**config.mk**
```make
export PLATFORM = asap7
export DESIGN_NAME = pattern_gen_flat
export DESIGN_NICKNAME = d
export VERILOG_FILES = /design/src/rtl/pattern_gen_if.sv /design/src/rtl/pattern_gen.sv /design/src/flat_wrapper.sv
export SDC_FILE = /design/constraint.sdc
export NUM_CORES = 1
export LEC_CHECK = 0
export BUFFER_PORTS_ARGS = -buffer_cell BUFx2_ASAP7_75t_R
export CORE_ASPECT_RATIO = 0.8
export CORE_MARGIN = 1
export CORE_UTILIZATION = 56
export CORNER = TC
export DETAILED_ROUTE_END_ITERATION = 16
export PLACE_DENSITY = 0.83
export SETUP_SLACK_MARGIN = 15.0
export SLEW_MARGIN = 15
export SYNTH_ARGS = -nofsm -noshare
export SYNTH_HDL_FRONTEND = slang
export SYNTH_SLANG_ARGS = --single-unit
```
**constraint.sdc**
```tcl
# times in ps, capacitances in fF
create_clock -name clk -period 310 [get_ports clk]
set_clock_uncertainty 10 [all_clocks]
set_input_delay 15.5 -clock clk [delete_from_list [all_inputs] [get_ports clk]]
set_output_delay 15.5 -clock clk [all_outputs]
set_load 2 [all_outputs]
```
**src/rtl/pattern_gen_if.sv**
```systemverilog
// Stream and control bundle for pattern_gen.
// The master modport is the generator side; the slave modport is the side that drives start and consumes data.
interface pattern_gen_if #(
  parameter int unsigned WIDTH = 8
);
  logic             i_start;
  logic [WIDTH-1:0] i_len;
  logic             i_ready;
  logic [WIDTH-1:0] o_data;
  logic             o_valid;
  logic             o_busy;
  logic             o_done;

  modport master (
    input  i_start,
    input  i_len,
    input  i_ready,
    output o_data,
    output o_valid,
    output o_busy,
    output o_done
  );

  modport slave (
    output i_start,
    output i_len,
    output i_ready,
    input  o_data,
    input  o_valid,
    input  o_busy,
    input  o_done
  );
endinterface

```
**src/rtl/pattern_gen.sv**
```systemverilog
// Valid/ready pattern source: emits i_len beats counting up from START_VAL, then pulses o_done.
// Define PATTERN_GEN_WRAP_EN for continuous mode, where passes repeat back to back until reset.
module pattern_gen #(
  parameter int unsigned      WIDTH     = 8,
  parameter logic [WIDTH-1:0] START_VAL = '0
) (
  input logic           clk,
  input logic           rst,
  pattern_gen_if.master bus
);

  typedef enum logic [1:0] {
    IDLE = 2'd0,
    RUN  = 2'd1,
    DONE = 2'd2
  } state_t;

  state_t           state_q, state_d;
  logic [WIDTH-1:0] data_q,  data_d;
  logic [WIDTH-1:0] len_q,   len_d;
  logic [WIDTH-1:0] beat_q,  beat_d;
  logic             valid_q, valid_d;
  logic             busy_q,  busy_d;
  logic             done_q,  done_d;

  logic xfer;
  logic last_beat;

  // beat_q is the 1-based index of the beat on o_data, so it never depends on the data value or its wrap.
  assign xfer      = valid_q & bus.i_ready;
  assign last_beat = (beat_q == len_q);

  always_comb begin
    state_d = state_q;
    data_d  = data_q;
    len_d   = len_q;
    beat_d  = beat_q;
    valid_d = valid_q;
    busy_d  = busy_q;
    done_d  = 1'b0;

    case (state_q)
      IDLE: begin
        if (bus.i_start) begin
          len_d  = bus.i_len;
          data_d = START_VAL;
          beat_d = WIDTH'(1);
          if (bus.i_len != '0) begin
            state_d = RUN;
            valid_d = 1'b1;
            busy_d  = 1'b1;
          end else begin
            state_d = DONE;
            done_d  = 1'b1;
          end
        end
      end

      RUN: begin
        if (xfer) begin
          if (last_beat) begin
`ifdef PATTERN_GEN_WRAP_EN
            data_d  = START_VAL;
            beat_d  = WIDTH'(1);
            done_d  = 1'b1;
`else
            state_d = DONE;
            valid_d = 1'b0;
            busy_d  = 1'b0;
            done_d  = 1'b1;
`endif
          end else begin
            data_d = data_q + WIDTH'(1);
            beat_d = beat_q + WIDTH'(1);
          end
        end
      end

      DONE: begin
        state_d = IDLE;
        valid_d = 1'b0;
        busy_d  = 1'b0;
      end

      default: begin
        state_d = IDLE;
        valid_d = 1'b0;
        busy_d  = 1'b0;
      end
    endcase
  end

  // Reset wins over any transfer or start in the same cycle, so a pass aborts without an o_done pulse.
  always_ff @(posedge clk) begin
    if (!rst) begin
      state_q <= IDLE;
      data_q  <= START_VAL;
      len_q   <= '0;
      beat_q  <= '0;
      valid_q <= 1'b0;
      busy_q  <= 1'b0;
      done_q  <= 1'b0;
    end else begin
      state_q <= state_d;
      data_q  <= data_d;
      len_q   <= len_d;
      beat_q  <= beat_d;
      valid_q <= valid_d;
      busy_q  <= busy_d;
      done_q  <= done_d;
    end
  end

  assign bus.o_data  = data_q;
  assign bus.o_valid = valid_q;
  assign bus.o_busy  = busy_q;
  assign bus.o_done  = done_q;

endmodule

```
**src/flat_wrapper.sv**
```systemverilog
// flat-port wrapper written by rule: the top's interface ports become plain ports
module pattern_gen_flat 
#(
  parameter int unsigned      WIDTH     = 8,
  parameter logic [WIDTH-1:0] START_VAL = '0
)
  (clk, rst, bus_i_start, bus_i_len, bus_i_ready, bus_o_data, bus_o_valid, bus_o_busy, bus_o_done);
  pattern_gen_if #(.WIDTH(WIDTH)) bus_i ();
  input logic clk;
  input logic rst;
  input wire logic [$bits(bus_i.i_start)-1:0] bus_i_start;
  input wire logic [$bits(bus_i.i_len)-1:0] bus_i_len;
  input wire logic [$bits(bus_i.i_ready)-1:0] bus_i_ready;
  output wire logic [$bits(bus_i.o_data)-1:0] bus_o_data;
  output wire logic [$bits(bus_i.o_valid)-1:0] bus_o_valid;
  output wire logic [$bits(bus_i.o_busy)-1:0] bus_o_busy;
  output wire logic [$bits(bus_i.o_done)-1:0] bus_o_done;
  assign bus_i.i_start = bus_i_start;
  assign bus_i.i_len = bus_i_len;
  assign bus_i.i_ready = bus_i_ready;
  assign bus_o_data = bus_i.o_data;
  assign bus_o_valid = bus_i.o_valid;
  assign bus_o_busy = bus_i.o_busy;
  assign bus_o_done = bus_i.o_done;
  pattern_gen #(.WIDTH(WIDTH), .START_VAL(START_VAL)) u_core (.clk(clk), .rst(rst), .bus(bus_i));
endmodule
```
Yosys cells after proc, flatten, opt, wreduce, memory -nomap -nowiden:

Cells that the tools add are included.

* eq/ne operators: 7
* reductions and logical operators: 7
* mux-type cells: 23
* $add $sub $neg: 2
* bitwise operators: 1

Operator list (count)
* $mux W8: 6
* $pmux W8 S2: 2
* $add A8 B1 Y8 const B: 2
* $eq A8 B8 Y1: 1
* $mux W1: 8
* $mux W2: 4
* $reduce_and A4 Y1: 2
* $reduce_bool A8 Y1: 1
* $ne A2 B1 Y1 const B: 3
* $ne A2 B2 Y1 const B: 2
* $pmux W1 S2: 2
* $pmux W2 S2: 1
* $reduce_and A3 Y1: 1
* $eq A2 B1 Y1 const B: 1
* $logic_not A2 Y1: 1
* $reduce_and A2 Y1: 1
* $reduce_bool A2 Y1: 1
* $and A1 B1 Y1: 1

* word-level logic and storage cells: 46
* register bits after elaboration: 28
* output and inout bits: 11

Depth between registers and ports, before layout:

Gate-level depths: netlist of run 1.

* depth in word-level cells: 4
* mapped depth: 6
* mapped depth without buffers: 5

Worst setup path after synthesis of run 1:

OpenSTA, ideal clock, no wires.

* path type: register -> register
* from: reg u_core.beat_q[1]
* to: reg u_core.beat_q[5]
* library setup time: 20.1 ps
* data arrival time: 244.2 ps
* path buffers: 1
* required time: 279.9 ps
* stages on the path, launching flop included: 7
* path slack: 35.7 ps
* period minus slack after synthesis: 274.3 ps
* cells stage by stage: DFFHQNx1 -> XNOR2x2 -> AND4x1 -> NAND3x1 -> BUFx6f -> AO31x2 -> AND3x2

* cells in the longest elaborated chain, start to end: 4
* elaborated cells between the ends (all ways): 7
* those cells by class: add/sub: 1; eq/ne: 2; mux: 3; reduce/logical: 1

Ends and longest elaborated chain
* start: declaration: line pattern_gen.sv:21 `logic [WIDTH-1:0] beat_q, beat_d;`
* start signal: assignment: line pattern_gen.sv:107 `beat_q <= beat_d;`
* $add A8 B1 Y8: line pattern_gen.sv:74 `beat_d = beat_q + WIDTH'(1);`
* $mux W8: line pattern_gen.sv:61 `if (last_beat) begin`
* $mux W8: line pattern_gen.sv:60 `if (xfer) begin`
* $pmux W8 S2: line pattern_gen.sv:42 `case (state_q)`

Several ways; a longest one is shown, not always the timed one. The select of a mux whose other input is x is not followed.
A chain may end at the register's enable or synchronous reset.

Worst setup path after layout of run 1:

* from: reg u_core.state_q[0]
* to: reg u_core.beat_q[3]

* cells in the longest elaborated chain, start to end: 3
* elaborated cells between the ends (all ways): 8
* those cells by class: eq/ne: 4; mux: 1; reduce/logical: 3

Ends and longest elaborated chain
* start: declaration: line pattern_gen.sv:18 `state_t state_q, state_d;`
* start signal: assignment: line pattern_gen.sv:104 `state_q <= state_d;`
* $eq A2 B1 Y1 or $logic_not A2 Y1 (tied branches): line pattern_gen.sv:42
* $ne A2 B1 Y1 (no line), or another cell as far along
* $reduce_and A4 Y1 (no line)

Several ways; a longest one is shown, not always the timed one.

==> impl_metrics.tcl, run 1 <==
set metrics [dict create \
    status "completed" \
    mostFrequentLayoutCell "BUFx2" \
    syn_avg_cell_area_um2 0.130 \
    ant_nets 0 \
    path_cells "INVx1 > AO31x2 > AND2x2 > AND3x1 > AO32x1" \
    totalWireLength_um 484 \
    endpoint_kind "register" \
    fin_tns_setup_ps 0 \
    syn_inst 184 \
    instances_no_fill 269 \
    period_needed_ps 284 \
    dr.pass1.iters 3 \
    peakVddDrop_uv 2760 \
    placed_area_um2 26.5 \
    routabilityCongestion 0.527 \
    area_growth_pct 18.6 \
    critPathArrivalTime_ps 313 \
    worstSetupStartpointType "register" \
    final_cell_mix "BUFx2, DFFHQNx1, INVx1" \
    clk_pin_slew_worst_paths_ps 50 \
    design_area_um2 28.3 \
    cts_tree "done" \
    syn-num-nets 196 \
    synth_comb_area_leader "simple AND/OR/NAND/NOR gates" \
    io_pins 23 \
    m2_length_um 185 \
    initial_core_util_pct 58.1 \
    synth.yosys.seq_area_share_pct 34.2 \
    synth_area_um2 23.9 \
    synth_compound_area_share_pct 23.0 \
    avgRoutedWirePerCell_um 1.80 \
    synth-xor-area-share_pct 5.38 \
    worst_slew_pin_slew_ps 95.9 \
    finalSetupViolCount 0 \
    required_ps 340 \
    die_h_um 7.84 \
    synth_seq_cells 28 \
    drtIter0Drc 47 \
    die_area_um2 72.9 \
    fp.dieW_um 9.30 \
    finalCritPeriodShare_pct 91.5 \
    vias_per_cell 7.07 \
    route.m3.wl_um 238 \
    core_area_um2 41.0 \
    fin_nets 240 \
    clock_latency_ps 54 \
    dpl.hpwl_um 341 \
    critical_path_class "reg2reg" \
    grt_max_degree 30 \
    maxSlewHeadroom_pct 70.0 \
    vias 1902 \
    drive_gt1_share_pct 48.0 \
    rsz0062_at_grt "false" \
    cellLeakagePower_nw 24.6 \
    dp.cells 245 \
    synth.distinct_cells 26 \
    drc 0 \
    path_delay_family "simple AND/OR/NAND/NOR gates" \
    hold_path_class "in2reg" \
    hold_viol_final 0 \
    overflow 0 \
    yosys.area_share.simple_pct 29.4 \
    grt_pass1_vias 1773 \
    root_buffer "BUFx2" \
    cts_inserted_buffers 3 \
    grt_pass1_wl_um 786 \
    powerDensity_nw_per_um2 7690 \
    grt.total_usage_pct 8.38 \
    synth_warnings 1 \
    antenna_cells 0 \
    timing.fmax_mhz 3530 \
    cts.path.max_buffers 2 \
    crit_slowest_cell "DFFHQNx1" \
    cts_max_level 1 \
    synth_fa_ha_area_share_pct 0 \
    m4_length_um 46 \
    top_layer_used "M5" \
    critPathMaxStageDelay_ps 69 \
    drv_cap 0 \
    path_buf_inv 1 \
    drv_slew 0 \
    crit_fanout 13 \
    rows 21 \
    io_buffers 22 \
    clock_sinks 28 \
    final_util_pct 69.0 \
]
==> cell families (layout without fill, tap and decap cells) <==
| kind of cell | after synthesis | in the layout |
|---|---|---|
| flops | 28 | 28 |
| simple gates | 74 | 74 |
| compound gates | 42 | 42 |
| xor+xnor | 8 | 8 |
| buf+inv | 32 | 75 |
==> repair_timing <==
action                                 in CTS  in global routing
endpoints found under the hold margin      12                  0
gates resized for setup                     1                  0
setup buffers                               0                  1
setup endpoints to repair                   1                  2
hold buffers                               19                  0
==> metal layers <==
layer,global-route usage (%),up-vias
M3,17.4,121
M5,2.14,0
M4,2.28,17
M7,0,-
M1,-,751
M2,18.9,1013
M6,0,0
==> power breakdown <==
part / internal (mW) / switching [mW]
Combinational: 0.0272 / 0.0266
Clock: 0.0160 / 0.0330
Sequential: 0.111 / 0.00372
Total: 0.154 / 0.0634
==> flip-flops by register name, summed over array words and instances (netlist names) <==
name,flops
u_core.bus.o_done,1
u_core.bus.o_busy,1
u_core.bus.o_data,8
u_core.beat_q,8
u_core.len_q,8
u_core.state_q,2
==> path summary, 6_finish.rpt <==
check / startpoint / end / slack, ps / cells past startpoint
setup / recovery: u_core.state_q[0] / u_core.beat_q[3] / 26 / 5
hold / removal: bus_i_start / u_core.state_q[0] / 2 / 4
setup reg to reg: u_core.state_q[0] / u_core.beat_q[3] / 26 / 5
hold reg to reg: u_core.beat_q[7] / u_core.beat_q[7] / 70 / 2
==> cell usage after synthesis <==
| cell | number | share of area, % |
|---|---|---|
| DFFHQNx1 | 28 | 34 |
| INVx1 | 20 | 3.7 |
| AND2x2 | 14 | 5.1 |
| OA211x2 | 14 | 6.8 |
| NAND2x1 | 11 | 4.0 |
| AND3x1 | 10 | 3.7 |
| OA21x2 | 9 | 3.9 |
| OR3x1 | 9 | 3.3 |
| BUFx2 | 8 | 2.4 |
| NOR2x1 | 8 | 2.9 |
| XNOR2x2 | 8 | 5.4 |
| AO31x2 | 6 | 5.9 |
| AO32x1 | 6 | 2.9 |
| AND4x1 | 5 | 2.1 |
| AND5x1 | 5 | 2.4 |
| AOI21x1 | 5 | 2.4 |
| OR5x1 | 5 | 2.4 |
| OR4x1 | 4 | 1.7 |
| BUFx6f | 2 | 1.2 |
| AND3x2 | 1 | 0.43 |
| AND4x2 | 1 | 0.49 |
| AO21x1 | 1 | 0.37 |
| AOI211x1 | 1 | 0.73 |
| BUFx3 | 1 | 0.37 |
| INVx2 | 1 | 0.24 |
| NAND3x1 | 1 | 0.67 |
==> worst min-delay path: stages <==
cell and delay (ps):
BUFx2 15, BUFx2 18, AND3x1 16, OA21x2 23
==> final cells by class <==
type	instances	area (um^2)
Clock buffer	4	0.335
Fill cell	198	12.7
Inverter	21	0.933
Multi-Input combinational cell	124	13.8
Sequential cell	28	8.16
Tap cell	42	1.22
Timing Repair Buffer	50	3.83
==> through the flow <==
stage	power (mW)	hold WS, ps	worst slack, ps
6_report	0.218	1.71	26.4
3_3_place_gp	0.167	42.3	19.9
4_1_cts	0.216	1.47	24.2
2_1_floorplan	0.161	15.9	35.7
5_1_grt	0.222	1.96	21.3
3_5_place_dp	0.168	42.5	14.4
(Power assumes the default switching activity.)
==> run 2: changes to the inputs <==
==> constraint.sdc (replaced) <==
# times in ps, capacitances in fF
create_clock -name clk -period 340 [get_ports clk]
set_clock_uncertainty 10 [all_clocks]
set_input_delay 17 -clock clk [delete_from_list [all_inputs] [get_ports clk]]
set_output_delay 17 -clock clk [all_outputs]
set_load 2 [all_outputs]
==> run 2 against run 1 <==
Design area is 2.2% lower. Non-clock buffer count down 6. Clock power shrank 15%. Critical path depth unchanged. Global-route usage fell by 0.54 points. Sequential share of layout area is 0.64 points higher. First-iteration DRC count is 83% lower. Total power down 11%. Combinational power is 14% lower. Register-to-register slack is essentially flat. Routed wire length shrank 6.6%. Critical path type unchanged. Largest power group unchanged.
==> impl_metrics.tcl, run 2 (synthesized netlist as in run 1, its figures left out) <==
set metrics [dict create \
    route.m3.wl_um 215 \
    required_ps 375 \
    avgRoutedWirePerCell_um 1.72 \
    routabilityCongestion 0.501 \
    core_area_um2 41.0 \
    antenna_cells 0 \
    io_pins 23 \
    dpl.hpwl_um 320 \
    critical_path_class "reg2reg" \
    worstSetupStartpointType "register" \
    cts_max_level 1 \
    period_needed_ps 312 \
    hold_viol_final 0 \
    die_h_um 7.84 \
    instances_no_fill 263 \
    design_area_um2 27.7 \
    cts_inserted_buffers 3 \
    initial_core_util_pct 58.1 \
    grt_max_degree 30 \
    drtIter0Drc 8 \
    final_util_pct 67.5 \
    clock_sinks 28 \
    mostFrequentLayoutCell "BUFx2" \
    vias 1894 \
    crit_path_end "u_core.bus.o_data[4]" \
    area_growth_pct 16.1 \
    root_buffer "BUFx2" \
    p_total_mw 0.193 \
    drv_slew 0 \
    grt_pass1_vias 1783 \
    io_buffers 22 \
    clk_pin_slew_worst_paths_ps 51 \
    drive_gt1_share_pct 46.2 \
    m2_length_um 178 \
    drc 0 \
    crit_fanout 15 \
    totalWireLength_um 452 \
    cts.path.max_buffers 2 \
    cellLeakagePower_nw 23.5 \
    rows 21 \
    powerDensity_nw_per_um2 6970 \
    reg2reg_to "u_core.bus.o_data[4]" \
    peakVddDrop_uv 2400 \
    ff2ff_path_depth 5 \
    dr.pass1.iters 4 \
    crit_start "u_core.beat_q[0]" \
    fp.dieW_um 9.30 \
    finalCritPeriodShare_pct 91.9 \
    clock_latency_ps 54 \
    status "completed" \
    fin_nets 234 \
    timing.fmax_mhz 3200 \
    critPathArrivalTime_ps 347 \
    placed_area_um2 26.2 \
    final_cell_mix "BUFx2, DFFHQNx1, INVx1" \
    rr_startpoint "u_core.beat_q[0]" \
    hold_path_class "in2reg" \
    vias_per_cell 7.20 \
    grt.total_usage_pct 7.84 \
    overflow 0 \
    ant_nets 0 \
    m4_length_um 42 \
    rsz0062_at_grt "false" \
    maxSlewHeadroom_pct 56.6 \
    cts_tree "done" \
    r2r_slack_ps 28 \
    finalSetupViolCount 0 \
    fin_tns_setup_ps 0 \
    worst_slew_pin_slew_ps 139 \
    die_area_um2 72.9 \
    endpoint_kind "register" \
    drv_cap 0 \
    grt_pass1_wl_um 744 \
    dp.cells 242 \
]
run 2: metal layers:
| metal | global-route usage, % | vias up | share of wire, % |
|---|---|---|---|
| M7 | 0 | - | 0 |
| M6 | 0 | 0 | 0 |
| M5 | 2.39 | 0 | 3.5 |
| M4 | 2.34 | 16 | 9.3 |
| M3 | 16.0 | 117 | 48 |
| M2 | 17.5 | 1022 | 39 |
| M1 | - | 739 | - |
run 2: final cells by class:
class / instances / area, um^2
multi-input combinational: 124 / 13.8
tap: 42 / 1.22
timing repair buffer: 44 / 3.28
sequential: 28 / 8.16
inverter: 21 / 0.933
clock inverter: 1 / 0.0729
clock buffer: 3 / 0.219
fill: 203 / 13.3
run 2: worst min-delay path by stage:
| stage | start | slack [ps] | endpoint | cells after the start |
|---|---|---|---|---|
| detailed placement | bus_i_len[0] | 44 | u_core.len_q[0] | 2 |
| global route | bus_i_ready | 1 | u_core.bus.o_busy | 4 |
| finish | rst | 0.07 | u_core.beat_q[1] | 2 |
| floorplan | rst | 17 | u_core.beat_q[0] | 2 |
| CTS | rst | 0.7 | u_core.beat_q[1] | 2 |
| global placement | bus_i_len[1] | 44 | u_core.len_q[1] | 2 |
run 2: metrics by stage:
stage | hold slack (ps) | worst slack, ps
after global placement | 43.8 | 38.7
after global routing | 1.41 | 17.9
after CTS | 0.697 | 29.8
after detailed placement | 44.0 | 32.5
final | 0.0672 | 27.6
after floorplan | 17.4 | 65.7
run 2: power breakdown:
part           switching [mW]  internal (mW)
logic                  0.0227         0.0234
clock network          0.0310         0.0105
registers             0.00390          0.101
total                  0.0577          0.135
run 2: critical path, stage by stage, from the launching register on:
cell      delay (ps)
DFFHQNx1          80
XNOR2x2           44
AND4x2            21
NAND3x1           68
AND5x1            56
OA21x2            23
run 2: timing repair:
action                                  CTS  global route
endpoints found under the setup margin    0             0
setup buffers                             0             0
resized for setup                         0             0
hold buffers                             17             0
hold endpoints to repair                  9             0
==> run 3: changes to the inputs <==
--- a/config.mk
+++ b/config.mk
@@ -5,13 +5,14 @@
 export SDC_FILE = /design/constraint.sdc
 export NUM_CORES = 1
 export LEC_CHECK = 0
+export ABC_AREA = 1
 export BUFFER_PORTS_ARGS = -buffer_cell BUFx2_ASAP7_75t_R
 export CORE_ASPECT_RATIO = 0.8
 export CORE_MARGIN = 1
 export CORE_UTILIZATION = 56
 export CORNER = TC
 export DETAILED_ROUTE_END_ITERATION = 16
-export PLACE_DENSITY = 0.83
+export PLACE_DENSITY = 0.82
 export SETUP_SLACK_MARGIN = 15.0
 export SLEW_MARGIN = 15
 export SYNTH_ARGS = -nofsm -noshare
==> run 3 against run 2 <==
Design area up 8.5%. Synthesized area up 10%. Critical path type unchanged. Routed wire length down 15%. First-iteration DRC count rose to 4.9 times the previous value. Critical endpoint unchanged. Largest cell class unchanged. Die area up 7.8%.
==> impl_metrics.tcl, run 3 <==
set metrics [dict create \
    cpMostUsedCell "NAND2x2" \
    maxSlewHeadroom_pct 54.5 \
    route.m3.wl_um 182 \
    final_cell_mix "BUFx2, DFFHQNx1, AOI21x1" \
    vias_per_cell 5.79 \
    area_growth_pct 14.2 \
    drive_gt1_share_pct 39.3 \
    drv_cap 0 \
    m2_length_um 164 \
    root_buffer "BUFx2" \
    io_buffers 22 \
    cts_resized 0 \
    initial_core_util_pct 58.2 \
    totalWireLength_um 384 \
    cts.path.max_buffers 2 \
    synth_most_common_cell "DFFHQNx1" \
    clock_sinks 28 \
    synth_common_cells "DFFHQNx1, AOI21x1, INVx1, NOR2x1, NAND2x1" \
    finalCritPeriodShare_pct 85.3 \
    synth_top_area_cell "DFFHQNx1" \
    antenna_cells 0 \
    period_needed_ps 290 \
    powerDensity_nw_per_um2 7000 \
    die_h_um 8.13 \
    grt_max_degree 23 \
    fin_tns_setup_ps 0 \
    fin_nets 257 \
    whs_ps 3.25 \
    grt.total_usage_pct 6.61 \
    required_ps 366 \
    vias 1668 \
    core_area_um2 45.2 \
    rows 22 \
    path_delay_family "flip-flops" \
    timing.fmax_mhz 3450 \
    synth.yosys.seq_area_share_pct 31.0 \
    post-cts-setup-buffer-count 0 \
    worst_slew_pin_slew_ps 146 \
    routabilityCongestion 0.497 \
    hold_depth 4 \
    rr_startpoint "u_core.beat_q[2]" \
    synth_warnings 1 \
    clock_latency_ps 52 \
    peakVddDrop_uv 3500 \
    syn-num-nets 219 \
    drv_slew 0 \
    dp.cells 266 \
    synth_seq_cells 28 \
    critPathArrivalTime_ps 316 \
    critical_path_class "reg2reg" \
    critPathMaxStageDelay_ps 83 \
    ant_nets 0 \
    m4_length_um 27 \
    path_cells "XNOR2x1 > NAND2x2 > NOR2x2 > NAND2x2 > OAI21x1 > BUFx3 > NAND2x1 > AOI21x1" \
    ff2ff_path_depth 8 \
    drtIter0Drc 39 \
    reg2reg_to "u_core.bus.o_data[4]" \
    worstSetupStartpointType "register" \
    holdPathEnd "u_core.bus.o_data[0]" \
    yosys_most_used_dff "DFFHQNx1" \
    syn_avg_cell_area_um2 0.127 \
    cts_max_level 1 \
    synth_area_um2 26.3 \
    die_area_um2 78.6 \
    p_total_mw 0.210 \
    synthArstFlopShare_pct 0 \
    syn_inst 207 \
    avgRoutedWirePerCell_um 1.33 \
    status "completed" \
    crit_slowest_cell "DFFHQNx1" \
    dpl.hpwl_um 293 \
    endpoint_kind "register" \
    finalSetupViolCount 0 \
    r2r_slack_ps 50 \
    cellLeakagePower_nw 25.8 \
    crit_fanout 16 \
    fp.dieW_um 9.66 \
    synth.distinct_cells 27 \
    rsz0062_at_grt "false" \
    clk_pin_slew_worst_paths_ps 48 \
    grt_pass1_wl_um 675 \
    cts_tree "done" \
    hold_buffers 18 \
    dr.pass1.iters 2 \
    instances_no_fill 288 \
    hold_viol_final 0 \
    drc 0 \
    grt_pass1_vias 1589 \
    cts_inserted_buffers 3 \
    mostFrequentLayoutCell "BUFx2" \
    overflow 0 \
    worstHoldStart "rst" \
    path_buf_inv 1 \
    synthTopCellsByArea "DFFHQNx1, AOI21x1, NAND2x2" \
    hold_path_class "in2reg" \
    synth_top_area_share_pct 31.0 \
    io_pins 23 \
]
-- run 3: cell families (layout without fill, tap and decap cells) --
| logic type | Yosys count | in the layout | synth area share (%) |
|---|---|---|---|
| AND/OR/NAND/NOR | 77 | 77 | 29.9 |
| AO/OA/AOI/OAI | 55 | 55 | 23.4 |
| buffers and inverters | 36 | 73 | 8.65 |
| flip-flops | 28 | 28 | 31.0 |
| XOR/XNOR | 11 | 11 | 7.04 |
-- run 3: where the power goes --
part	switching [mW]	leakage [nW]	internal (mW)	total [mW]
combinational	0.0361	19.3	0.0223	0.0584
sequential	0.00541	6.22	0.103	0.109
clock	0.0289	0.341	0.0145	0.0435
total	0.0704	25.8	0.140	0.210
-- run 3: per-layer routing --
metal / part of all wire, % / global-route usage (%) / vias up
M6: 0 / 0 / 0
M4: 7.0 / 2.27 / 16
M5: 2.3 / 1.36 / 0
M1: - / - / 718
M3: 47 / 12.3 / 51
M7: 0 / 0 / -
M2: 43 / 16.4 / 883
-- run 3: worst register-to-register path, stage by stage (launching register included) --
cell	delay, ps
DFFHQNx1	83
XNOR2x1	34
NAND2x2	13
NOR2x2	16
NAND2x2	12
OAI21x1	24
BUFx3	47
NAND2x1	22
AOI21x1	14
-- run 3: final cells by class --
type / count / area, um^2
Multi-Input combinational cell: 143 / 15.9
Fill cell: 264 / 15.2
Sequential cell: 28 / 8.16
Timing Repair Buffer: 41 / 3.00
Inverter: 28 / 1.40
Tap cell: 44 / 1.28
Clock buffer: 4 / 0.335
-- run 3: worst max path at each step --
stage	startpoint	to	slack, ps	cells after the start
global placement	u_core.beat_q[2]	u_core.bus.o_data[0]	60	8
floorplan	u_core.beat_q[2]	u_core.beat_q[0]	52	9
finish	u_core.beat_q[2]	u_core.bus.o_data[4]	50	8
CTS	u_core.beat_q[2]	u_core.bus.o_data[4]	51	8
global route	u_core.beat_q[2]	u_core.bus.o_data[4]	41	8
detailed placement	u_core.beat_q[2]	u_core.bus.o_data[0]	57	8
-- run 3: per-stage QoR --
stage / cell area, um^2 / setup slack, ps / util (%)
after CTS: 30.0 / 51.0 / 66.4
after global placement: 28.4 / 59.6 / 62.8
after floorplan: 26.3 / 52.4 / -
after global routing: 30.0 / 41.1 / 66.4
final: 30.0 / 50.1 / 66.4
after detailed placement: 28.4 / 56.9 / 62.8
